--- config.mk ---
export PLATFORM = ihp-sg13g2
export DESIGN_NAME = peak_meter_sched
export DESIGN_NICKNAME = d
export VERILOG_FILES = /design/src/rtl/peak_meter_sched.sv
export SDC_FILE = /design/constraint.sdc
export NUM_CORES = 1
export LEC_CHECK = 0
export ABC_CLOCK_PERIOD_IN_PS = 5330
export BUFFER_PORTS_ARGS = -buffer_cell sg13g2_buf_2
export CAP_MARGIN = 15
export CELL_PAD_IN_SITES_DETAIL_PLACEMENT = 1
export CELL_PAD_IN_SITES_GLOBAL_PLACEMENT = 1
export CORE_MARGIN = 20
export CORE_UTILIZATION = 35
export CTS_CLUSTER_DIAMETER = 30
export DETAILED_ROUTE_END_ITERATION = 16
export PLACE_DENSITY_LB_ADDON = 0.1
export SYNTH_ARGS = -nofsm -noshare
export SYNTH_HDL_FRONTEND = slang
export SYNTH_SLANG_ARGS = --single-unit
--- constraint.sdc ---
create_clock -name CLK -period 5.33 [get_ports CLK]
set_input_delay 0.7995 -clock CLK [delete_from_list [all_inputs] [get_ports CLK]]
set_output_delay 0.7995 -clock CLK [all_outputs]
set_load 0.01 [all_outputs]
--- src/rtl/peak_meter_sched.sv ---
// peak_meter_sched: four-channel peak-hold meter sharing one compare/decrement
// datapath. Channels are granted round-robin; a TICK-driven timebase schedules
// a decay pass that walks channels 0..3 and lowers each non-zero peak by one.
// Optional sticky clip flags are built only when PEAK_METER_CLIP_EN is defined.

// Per-channel peak register: load from a winning sample or decrement on decay.
module peak_meter_lane #(
  parameter int DW = 12
) (
  input  logic          CLK,
  input  logic          RESET,
  input  logic          wr_en,
  input  logic          dec_en,
  input  logic [DW-1:0] wr_dat,
  output logic [DW-1:0] peak
);
  // Sample write has priority; decay saturates at zero.
  always_ff @(posedge CLK) begin
    if (RESET)                      peak <= '0;
    else if (wr_en)                 peak <= wr_dat;
    else if (dec_en && peak != '0)  peak <= peak - 1'b1;
  end
endmodule

module peak_meter_sched #(
  parameter int            DW        = 12,
  parameter int            DECAY_DIV = 8,
  parameter logic [DW-1:0] CLIP_LVL  = 12'hFF0
) (
  input  logic            CLK,
  input  logic            RESET,
  input  logic            TICK,
  input  logic [3:0]      CH_REQ,
  input  logic [4*DW-1:0] CH_DAT,
  output logic [3:0]      CH_ACK,
  output logic [4*DW-1:0] MPEAK,
  output logic            UPD_STB,
  output logic [1:0]      UPD_CH,
  output logic            BUSY,
  output logic [3:0]      CLIP,
  input  logic [3:0]      CLIP_CLR
);
  typedef enum logic [1:0] {IDLE, GRANT, UPDATE, DECAY} state_t;

  localparam logic [7:0] DIV_LAST = 8'(DECAY_DIV - 1);

  state_t              state, nxt;
  logic [1:0]          rr_ptr, gnt_ch, win, rr_idx, dch;
  logic                found;
  logic [DW-1:0]       cap;
  logic [3:0][DW-1:0]  dat_a, pk_a;
  logic                tick_q, tick_ev, wrap, pend;
  logic [7:0]          dcnt;

  assign dat_a   = CH_DAT;
  assign MPEAK   = pk_a;
  assign tick_ev = TICK & ~tick_q;
  assign wrap    = tick_ev && (dcnt == DIV_LAST);

  // State register.
  always_ff @(posedge CLK) begin
    if (RESET) state <= IDLE;
    else       state <= nxt;
  end

  // Next state: a pending decay pass outranks channel requests.
  always_comb begin
    nxt = state;
    case (state)
      IDLE:    if (pend) nxt = DECAY;
               else if (|CH_REQ) nxt = GRANT;
      GRANT:   nxt = UPDATE;
      UPDATE:  nxt = IDLE;
      DECAY:   if (dch == 2'd3) nxt = IDLE;
      default: nxt = IDLE;
    endcase
  end

  // Outputs decoded from state; the strobe fires only on a strictly larger sample.
  always_comb begin
    CH_ACK  = '0;
    if (state == GRANT) CH_ACK[gnt_ch] = 1'b1;
    BUSY    = (state != IDLE);
    UPD_STB = (state == UPDATE) && (cap > pk_a[gnt_ch]);
    UPD_CH  = gnt_ch;
  end

  // Round-robin search starting one past the last granted channel.
  always_comb begin
    win    = rr_ptr;
    rr_idx = rr_ptr;
    found  = 1'b0;
    for (int i = 0; i < 4; i++) begin
      rr_idx = rr_ptr + 2'(i);
      if (!found && CH_REQ[rr_idx]) begin
        win   = rr_idx;
        found = 1'b1;
      end
    end
  end

  // Grant bookkeeping, sample capture and decay channel walk.
  always_ff @(posedge CLK) begin
    if (RESET) begin
      gnt_ch <= '0;
      rr_ptr <= '0;
      cap    <= '0;
      dch    <= '0;
    end else begin
      if (state == IDLE && nxt == GRANT) gnt_ch <= win;
      if (state == GRANT) begin
        cap    <= dat_a[gnt_ch];
        rr_ptr <= gnt_ch + 2'd1;
      end
      dch <= (state == DECAY) ? dch + 2'd1 : 2'd0;
    end
  end

  // Decay timebase: count TICK rising edges, hold at most one pending pass.
  always_ff @(posedge CLK) begin
    if (RESET) begin
      tick_q <= 1'b0;
      dcnt   <= '0;
      pend   <= 1'b0;
    end else begin
      tick_q <= TICK;
      if (tick_ev) dcnt <= wrap ? 8'd0 : dcnt + 8'd1;
      if (state == DECAY && dch == 2'd3) pend <= 1'b0;
      else if (wrap)                     pend <= 1'b1;
    end
  end

  for (genvar n = 0; n < 4; n++) begin : g_lane
    peak_meter_lane #(.DW(DW)) u_lane (
      .CLK    (CLK),
      .RESET  (RESET),
      .wr_en  (UPD_STB && gnt_ch == 2'(n)),
      .dec_en (state == DECAY && dch == 2'(n)),
      .wr_dat (cap),
      .peak   (pk_a[n])
    );
  end

`ifdef PEAK_METER_CLIP_EN
  logic [3:0] clip_q, clip_set;
  assign clip_set = (state == UPDATE && cap >= CLIP_LVL) ? (4'b0001 << gnt_ch) : 4'b0000;
  assign CLIP     = clip_q;
  // Sticky clip flags; a same-cycle set beats the clear.
  always_ff @(posedge CLK) begin
    if (RESET) clip_q <= '0;
    else       clip_q <= (clip_q & ~CLIP_CLR) | clip_set;
  end
`else
  logic unused_clip;
  assign CLIP        = '0;
  assign unused_clip = ^{CLIP_CLR, CLIP_LVL};
`endif

endmodule

=== After elaboration in Yosys (flattened, before gate mapping) ===
Index checks and enable logic that the tools add are counted.

* Flip-flop bits (word level): 78
* Output and inout port bits: 60
* Logic and storage cells: 114

* Add/subtract/negate cells: 10
* $lt $le $gt $ge: 7
* Equality and inequality tests: 11
* Muxes and demuxes: 34
* Bitwise gates (word level): 3
* Reduce and logical (&&, ||, !) cells: 37

{| class="wikitable"
|+ Operators by type and width
! cell !! number
|-
| $mux 12 || 10
|-
| $bmux 12 s2 || 2
|-
| $reduce_bool 12->1 || 4
|-
| $sub 12x1->12 const B || 4
|-
| $logic_and 1x1->1 || 19
|-
| $lt 2x3->1 const B || 5
|-
| $eq 2x2->1 const B || 6
|-
| $gt 12x12->1 || 1
|-
| $mux 2 || 6
|-
| $reduce_bool 2->1 || 5
|-
| $add 8x1->8 const B || 1
|-
| $bmux 1 s2 || 4
|-
| $eq 2x1->1 const B || 4
|-
| $eq 8x3->1 const B || 1
|-
| $mux 1 || 8
|-
| $mux 8 || 1
|-
| $pmux 2 s4 || 1
|-
| $add 2x1->2 const B || 3
|-
| $logic_not 2->1 || 3
|-
| $add 2x2->2 const B || 2
|-
| $mux 4 || 1
|-
| $reduce_or 2->1 || 2
|-
| $reduce_or 4->1 || 1
|-
| $logic_not 1->1 || 3
|-
| 4 further kinds || 5
|}

=== Logic depth before layout (Yosys ltp) ===
Gate-level depths: netlist of run 1.

* Word-level depth: 12
* Gate-level depth with buffers: 13

=== Hierarchy ===
From an unflattened synthesis of run 1, not the netlist that was laid out.

* Cells, all modules: 653
* Area total of the unflattened synthesis: 10,026.3 µm²

{| class="wikitable"
|+ Modules (own cells, without submodules)
! module !! times used !! cells each !! area an instance (µm²)
|-
| peak_meter_lane || 4 || 99 || 1,426.1
|-
| peak_meter_sched || 1 || 257 || 4,321.9
|}

=== Worst setup path after synthesis of run 1 ===
No wires, ideal clock.

* Path kind: reg-to-output
* Start point: reg gnt_ch[1] (netlist: UPD_CH[1])
* End point: out UPD_STB
* Arrival: 1,534 ps
* Setup slack: 2,997 ps
* Stages on the path, launching flop included: 12
* Buffers on the path: 4
* Cell sequence: dfrbpq_1 -> buf_16 -> mux4_1 -> and2_1 -> or4_1 -> nor4_2 -> nand2_1 -> o21ai_1 -> buf_4 -> buf_16 -> buf_16 -> and2_1

* Cells in the longest elaborated chain, start to end: 4

{| class="wikitable"
|+ RTL lines
! element !! line !! RTL
|-
| from (decl) || 48 || <nowiki>logic [1:0] rr_ptr, gnt_ch, win, rr_idx, dch;</nowiki>
|-
| from (signal assigned) || 110 || <nowiki>if (state == IDLE && nxt == GRANT) gnt_ch <= win;</nowiki>
|-
| $bmux 12 s2 || 84 || <nowiki>UPD_STB = (state == UPDATE) && (cap > pk_a[gnt_ch]);</nowiki>
|-
| $mux 12 (implied by the code) || 84 ||
|-
| $gt 12x12->1 || 84 ||
|-
| $logic_and 1x1->1 || 84 ||
|-
| to (decl) || 37 || <nowiki>output logic UPD_STB,</nowiki>
|}

Every way passes these cells. The select of a mux whose other input is x is not followed.

=== Worst setup path after layout of run 1 ===
* Start point: reg gnt_ch[0] (netlist: UPD_CH[0])
* End point: out UPD_STB

Same word-level chain as after synthesis.

==> impl_results.md, run 1 <==
- Status: finished, violations left
- Failing checks: max-fanout violations
- RSZ-0062 raised after global routing: false
- Unique masters post-synth: 39
- Worst VDD drop: about 4700 µV
- Clk_skew: 0.00396 ns
- Final setup vio count: 0
- Fraction of synthesized cell area taken by the top area cell type: 0.363
- WL/cell: about 33 µm
- Post-route ant nets: 0
- H-tree depth: 4
- CTS tree: built
- Dpl hpwl: 22200 µm
- Critical path required time: around 4.5 ns
- Placed Cells incl. Taps: 825
- Flop2flop setup slack: approximately 2.5 ns
- Final Hold Fails: 0
- Critical Path Sink Type: output port
- Initial Util: 0.358
- Post-synth top cells: dfrbpq_1, a21oi_1, nor3_1
- Ant. Diodes: 0
- Hold WC Path Type: reg2reg
- Pwr dens: approximately 160 nW/µm²
- Nets: roughly 900
- Syn Area/Cell: 16.1 µm²
- Clock Pin Slew Worst Setup and Hold Paths: roughly 0.03 ns
- Register area share after synthesis: 0.363
- Max_slew headroom: 0.815
- Antenna violations before repair: 0
- Setup TNS: 0 ns
- Pre-antenna DRT Iters: 4
- IO Port Bufs: 110
- Remaining DRCs: 0
- Fraction of layout cells with a size suffix above 1: 0.207
- Post-CTS setup buffer count: 0
- Maximum clock rate: slightly below 300 MHz
- Vias in the first global route: between 5000 and 6000
- Max-fanout violation count: 1
- Tap Cells: 0
- Initial DRC Count: between 200 and 250
- GR Util All Layers: 0.0817
- Total core area: between 20000 and 30000 µm²
- Die span in x: 213 µm
- Clock sinks: 78
- Post-CTS Hold Buffers: 0
- Pre-CTS WS: approximately 2.2 ns
- Area contributors post-synth: dfrbpq_1, mux4_1, nor3_2
- Overflow after GRT: 0
- Max-cap violations: 0
- Die Area: around 46000 µm²
- Gp weighted congestion: about 0.58
- Most frequent cell after synthesis: dfrbpq_1
- CP max FO: 8
- Synth Cell Area: 10500 µm²
- LEAKAGE: about 1100 nW
- Final Cycle Share: 0.646
- Die Span Y: approximately 210 µm
- Via/cell ratio: slightly above 6
- Final cell count without fillers: 844
- Main flop type after synthesis: dfrbpq_1
- Post-route minimum period: 3.44 ns
- Final setup margin: between 1.5 and 2 ns
- CTS max path bufs: 2
- Global-route wire length before repair: approximately 41000 µm
- Routed wire length: about 27000 µm
- Dominant cell type by area after synthesis: dfrbpq_1
- Final Max Slew Viols: 0
- Via count: approximately 5200
- FP Rows: 45
- CTS Buf Count: 17
- Power, Total: roughly 1.9 mW
- FF+latch count, synth: 78
- Measured slew at the worst slew-check pin: ~0.46 ns
- Startpoint types: register
- I/O pin cnt: about 120
- Largest net degree at the start of global routing: 17
- CTS root buf: buf_8
- Warnings, synthesis: 1
- Critical path type: reg2out
- Synthesized instance count: 652
- Post_cts resized: 0
- Area Growth Syn to Fin: 16.6%
- Worst Path Arrival: 2.64 ns
- Skew-Pair Late Insertion Delay: 0.30 ns
layer usage:
metal,wire length (µm),up-vias,share of wire,global-route usage
Metal5,0,-,0,0
Metal4,725,0,0.026,0.00383
Metal3,12100,110,0.44,0.127
Metal2,14600,2449,0.53,0.205
Metal1,-,2675,-,-
through the flow:
stage               area, µm²   util  hold slack (ns)
finish                  12300  0.417            0.322
global placement        11500  0.392            0.308
floorplan               11100      -            0.286
global route            12300  0.417            0.339
CTS                     12300  0.417            0.319
detailed placement      11500  0.392            0.312
state kept, by name (all words and copies together) (netlist names):
name	count
UPD_CH	2
cap	12
dch	2
dcnt	8
g_lane.u_lane.peak	48
pend	1
rr_ptr	2
state	2
tick_q	1
critical path: stages, from the launching register on:
cell      delay [ns]
dfrbpq_1        0.18
buf_1           0.20
buf_1           0.25
buf_1           0.27
mux4_1          0.31
xor2_1          0.10
or3_1           0.15
nor4_2          0.19
nand2_1         0.09
o21ai_1         0.32
and2_1          0.18
buf_2           0.09
final timing paths:
check / startpoint / endpoint / cells after the start
worst max-delay path: UPD_CH[0]$_SDFFE_PP0P_ / UPD_STB / 11
worst min-delay path: rr_ptr[0]$_SDFFE_PP0P_ / rr_ptr[0]$_SDFFE_PP0P_ / 2
worst max register to register: UPD_CH[0]$_SDFFE_PP0P_ / g_lane[3].u_lane.peak[10]$_SDFFE_PP0P_ / 13
worst min register to register: rr_ptr[0]$_SDFFE_PP0P_ / rr_ptr[0]$_SDFFE_PP0P_ / 2
cells by family after synthesis:
group | synth area share
flops | 0.363
xor+xnor | 0.0565
compound gates | 0.112
other cells | 0.00138
mux | 0.0922
buf+inv | 0.106
simple gates | 0.269
where the power goes:
part	total, mW	internal (mW)	switching [mW]
clock network	0.652	0.450	0.201
registers	0.869	0.832	0.0370
logic	0.389	0.146	0.243
final cells by class:
| cell class | instances | area (µm²) |
|---|---|---|
| Fill cell | 2103 | 17100 |
| Clock inverter | 2 | 10.9 |
| Multi-Input combinational cell | 476 | 5570 |
| Timing Repair Buffer | 159 | 1350 |
| Inverter | 30 | 165 |
| Tie cell | 82 | 595 |
| Clock buffer | 17 | 749 |
| Sequential cell | 78 | 3820 |
layout by cell type (no fill, tap or decap), drive strengths merged, types with 5 or more instances in the layout:
master	instances
buf	176
nor3	109
dfrbpq	78
tiehi	78
a21oi	72
nand2	54
nor2	36
o21ai	35
inv	32
mux4	25
xnor2	22
xor2	19
nand2b	18
nor4	15
nand3	13
nand4	8
and2	8
nor2b	8
or2	8
a221oi	6
a21o	5
a22oi	5
Note: power is estimated with default switching activity, not from simulation.
==> run 2, diff against run 1 <==
ABC_AREA = 1   (was not set)
ABC_CLOCK_PERIOD_IN_PS = 3500   (was 5330)
clock period = 3.5 ns   (was 5.33 ns; I/O delays follow)
==> run 2 against run 1 <==
The run still ends with max-fanout violations unresolved. Setup slack worse by 1.2 ns. Power is 60% higher. Flip-flop and latch count stayed put. Core utilization is 0.90 points higher. Sequential share of layout area is 2.1 points lower. Final area is 7.3% higher. First-iteration DRC count is 8.1% lower. Via count is 16% higher. Critical endpoint unchanged.
==> impl_results.md, run 2 <==
- Unique masters post-synth: 31 (-21%)
- Final setup vio count: 0 (unchanged)
- Die span in x: 218 µm (+2.1%)
- Nets: 1142 (+26%)
- Final Max Slew Viols: 0 (unchanged)
- Startpoint types: register
- Final Cycle Share: 0.801
- Warnings, synthesis: 1 (unchanged)
- Tap Cells: 0 (unchanged)
- Post-synth top cells: nand2_1, dfrbpq_1, a21oi_1
- Maximum clock rate: ~360 MHz
- Register area share after synthesis: 0.345 (-0.0179)
- GR Util All Layers: 0.0864 (+0.00466)
- Max FFs per register: 48 (unchanged)
- Via/cell ratio: 5.62 (-9.4%)
- Failing checks: max-fanout violations
- Pre-antenna DRT Iters: 4 (unchanged)
- Area Growth Syn to Fin: 18.9%
- Routed wire length: 30200 µm (+10%)
- Post-route ant nets: 0 (unchanged)
- Critical path type: reg2out
- Vias in the first global route: 6502 (+17%)
- LEAKAGE: 1060 nW (about the same)
- Final core occ: 0.426 (+0.00903)
- Worst Path Arrival: 2.28 ns (-0.36 ns)
- RSZ-0062 raised after global routing: false
- Crit-path cells: buf_1 -> nand2_2 -> buf_1 -> o21ai_1 -> nor2_1 -> nand2_1 -> nand2_2 -> nor2_2 -> nand2_2 -> nor2_2 -> nand2_1 -> nand3_1 -> buf_1 -> nand2_1 -> inv_1 -> buf_2
- Dominant cell type by area after synthesis: dfrbpq_1
- Synth Cell Area: 11100 µm² (+5.2%)
- Final Hold Fails: 0 (unchanged)
- Critical path required time: 2.97 ns (-1.56 ns)
- CTS tree: built
- Largest net degree at the start of global routing: 17 (unchanged)
- CP peak stage delay: 0.28 ns (-0.04 ns)
- Max_slew headroom: 0.836 (+0.0209)
- Total core area: 30900 µm² (+5.1%)
- Area contributors post-synth: dfrbpq_1, nand2_1, a21oi_1
- FF+latch count, synth: 78 (unchanged)
- Syn Area/Cell: 12.8 µm² (-21%)
- Main flop type after synthesis: dfrbpq_1
- CTS max path bufs: 2 (unchanged)
- Setup TNS: 0 ns (unchanged)
- Synthesized instance count: 863 (+32%)
- Post-route minimum period: between 2 and 3 ns
- Ant. Diodes: 0 (unchanged)
- Initial DRC Count: 227 (-8.1%)
- Top Registers: g_lane.u_lane.peak (48), cap (12), dcnt (8)
- Power, Total: 3.05 mW (+60%)
- Max-fanout violation count: 1 (unchanged)
- FP Rows: 46 (+2.2%)
- Remaining DRCs: 0 (unchanged)
- Die Area: 47500 µm² (+4.2%)
- CTS root buf: buf_8
- Die Span Y: 218 µm (+2.1%)
- Post-Place Cell Area: 12400 µm² (+7.8%)
- Via count: 6086 (+16%)
- Max-cap violations: 0 (unchanged)
- Global-route wire length before repair: 46000 µm (+11%)
- Clock Pin Slew Worst Setup and Hold Paths: 0.03 ns (about the same)
- Wire length on Metal3: 14000 µm (+16%)
- Clk_skew: 0.00675 ns (+0.00278 ns)
- I/O pin cnt: 119 (unchanged)
- DR WL Metal4: 1010 µm (+40%)
- Most frequent cells in the layout: nand2_1, buf_2, dfrbpq_1, tiehi, buf_1
- Overflow after GRT: 0 (unchanged)
- H-tree depth: 4 (unchanged)
- CTS Buf Count: 17 (unchanged)
- WL/cell: 27.9 µm (-14%)
- CP max FO: 8 (unchanged)
- Commonest non-fill, non-tap cell in the layout: nand2_1
- Pwr dens: 232 nW/µm² (+49%)
- Post_cts resized: 0 (unchanged)
- Measured slew at the worst slew-check pin: 0.412 ns (-0.0525 ns)
- Skew-Pair Late Insertion Delay: 0.30 ns (about the same)
- Post-CTS setup buffer count: 0 (unchanged)
- Status: finished, violations left
- Top reg by flops: g_lane.u_lane.peak
- Pre-CTS WS: 0.753 ns (-1.44 ns)
- Clock sinks: 78 (unchanged)
- Gp weighted congestion: 0.534 (-7.5%)
- Metal2 Wirelength: 15200 µm (+4.2%)
- Post-CTS Hold Buffers: 0 (unchanged)
- Fraction of synthesized cell area taken by the top area cell type: 0.345 (-0.0179)
- IO Port Bufs: 110 (unchanged)
- Dpl hpwl: 24800 µm (+12%)
- Final Cell Area: 13200 µm² (+7.3%)
- Initial Util: 0.359 (+0.000433)
- Most frequent cell after synthesis: nand2_1
- Hold WC Path Type: reg2reg
- Fraction of layout cells with a size suffix above 1: 0.186 (-0.0218)
- Worst VDD drop: 31300 µV (+560%)
- Final setup margin: 0.696 ns (-1.19 ns)
- Critical Path Sink Type: output port
- Slowest CP cell: dfrbpq_1
- Antenna violations before repair: 0 (unchanged)
run 2: kinds of logic (layout without fill, tap and decap cells):
group	count (synthesis)	after routing	share of synthesized area
buffers and inverters	122	262	0.101
other	2	82	0.00131
XOR/XNOR	20	20	0.0262
AO/OA/AOI/OAI	167	167	0.153
flip-flops	78	78	0.345
AND/OR/NAND/NOR	474	474	0.373
run 2: area by class of cell:
| type | instances | area (µm²) |
|---|---|---|
| clock buffer | 17 | 749 |
| timing repair buffer | 181 | 1510 |
| fill | 2361 | 17700 |
| clock inverter | 2 | 10.9 |
| inverter | 62 | 367 |
| multi-input combinational | 661 | 6110 |
| tie | 82 | 595 |
| sequential | 78 | 3820 |
run 2: critical path, delay by kind of cell, from the launching register on:
| kind | cells | cell delay [ns] |
|---|---|---|
| and+or+nand+nor | 10 | 0.77 |
| DFF | 1 | 0.28 |
| buffers and inverters | 5 | 0.72 |
| AOI/OAI and AO/OA | 1 | 0.19 |
run 2: power breakdown:
part | switching (mW) | total (mW) | internal (mW)
Sequential | 0.0596 | 1.35 | 1.29
Combinational | 0.468 | 0.712 | 0.244
Clock | 0.305 | 0.992 | 0.686
run 2: worst paths after layout:
kind	end	from	slack, ns	cells past startpoint
worst min-delay path	dcnt[3]$_SDFFE_PP0P_	dcnt[3]$_SDFFE_PP0P_	0.30	2
worst min register to register	dcnt[3]$_SDFFE_PP0P_	dcnt[3]$_SDFFE_PP0P_	0.30	2
worst max-delay path	UPD_STB	UPD_CH[0]$_SDFFE_PP0P_	0.70	16
worst max register to register	g_lane[1].u_lane.peak[3]$_SDFFE_PP0P_	UPD_CH[0]$_SDFFE_PP0P_	0.74	19
run 2: through the flow:
stage / std cells / hold slack, ns
2_1_floorplan: 943 / 0.275
3_3_place_gp: 1064 / 0.296
3_5_place_dp: 1064 / 0.294
4_1_cts: 1083 / 0.302
5_1_grt: 1083 / 0.320
6_report: 1083 / 0.296
run 2: layer usage:
metal / share of wire / vias to the layer above / track usage
Metal5: 0 / - / 0
Metal4: 0.033 / 0 / 0.00167
Metal3: 0.46 / 92 / 0.145
Metal2: 0.50 / 2683 / 0.206
Metal1: - / 3311 / -
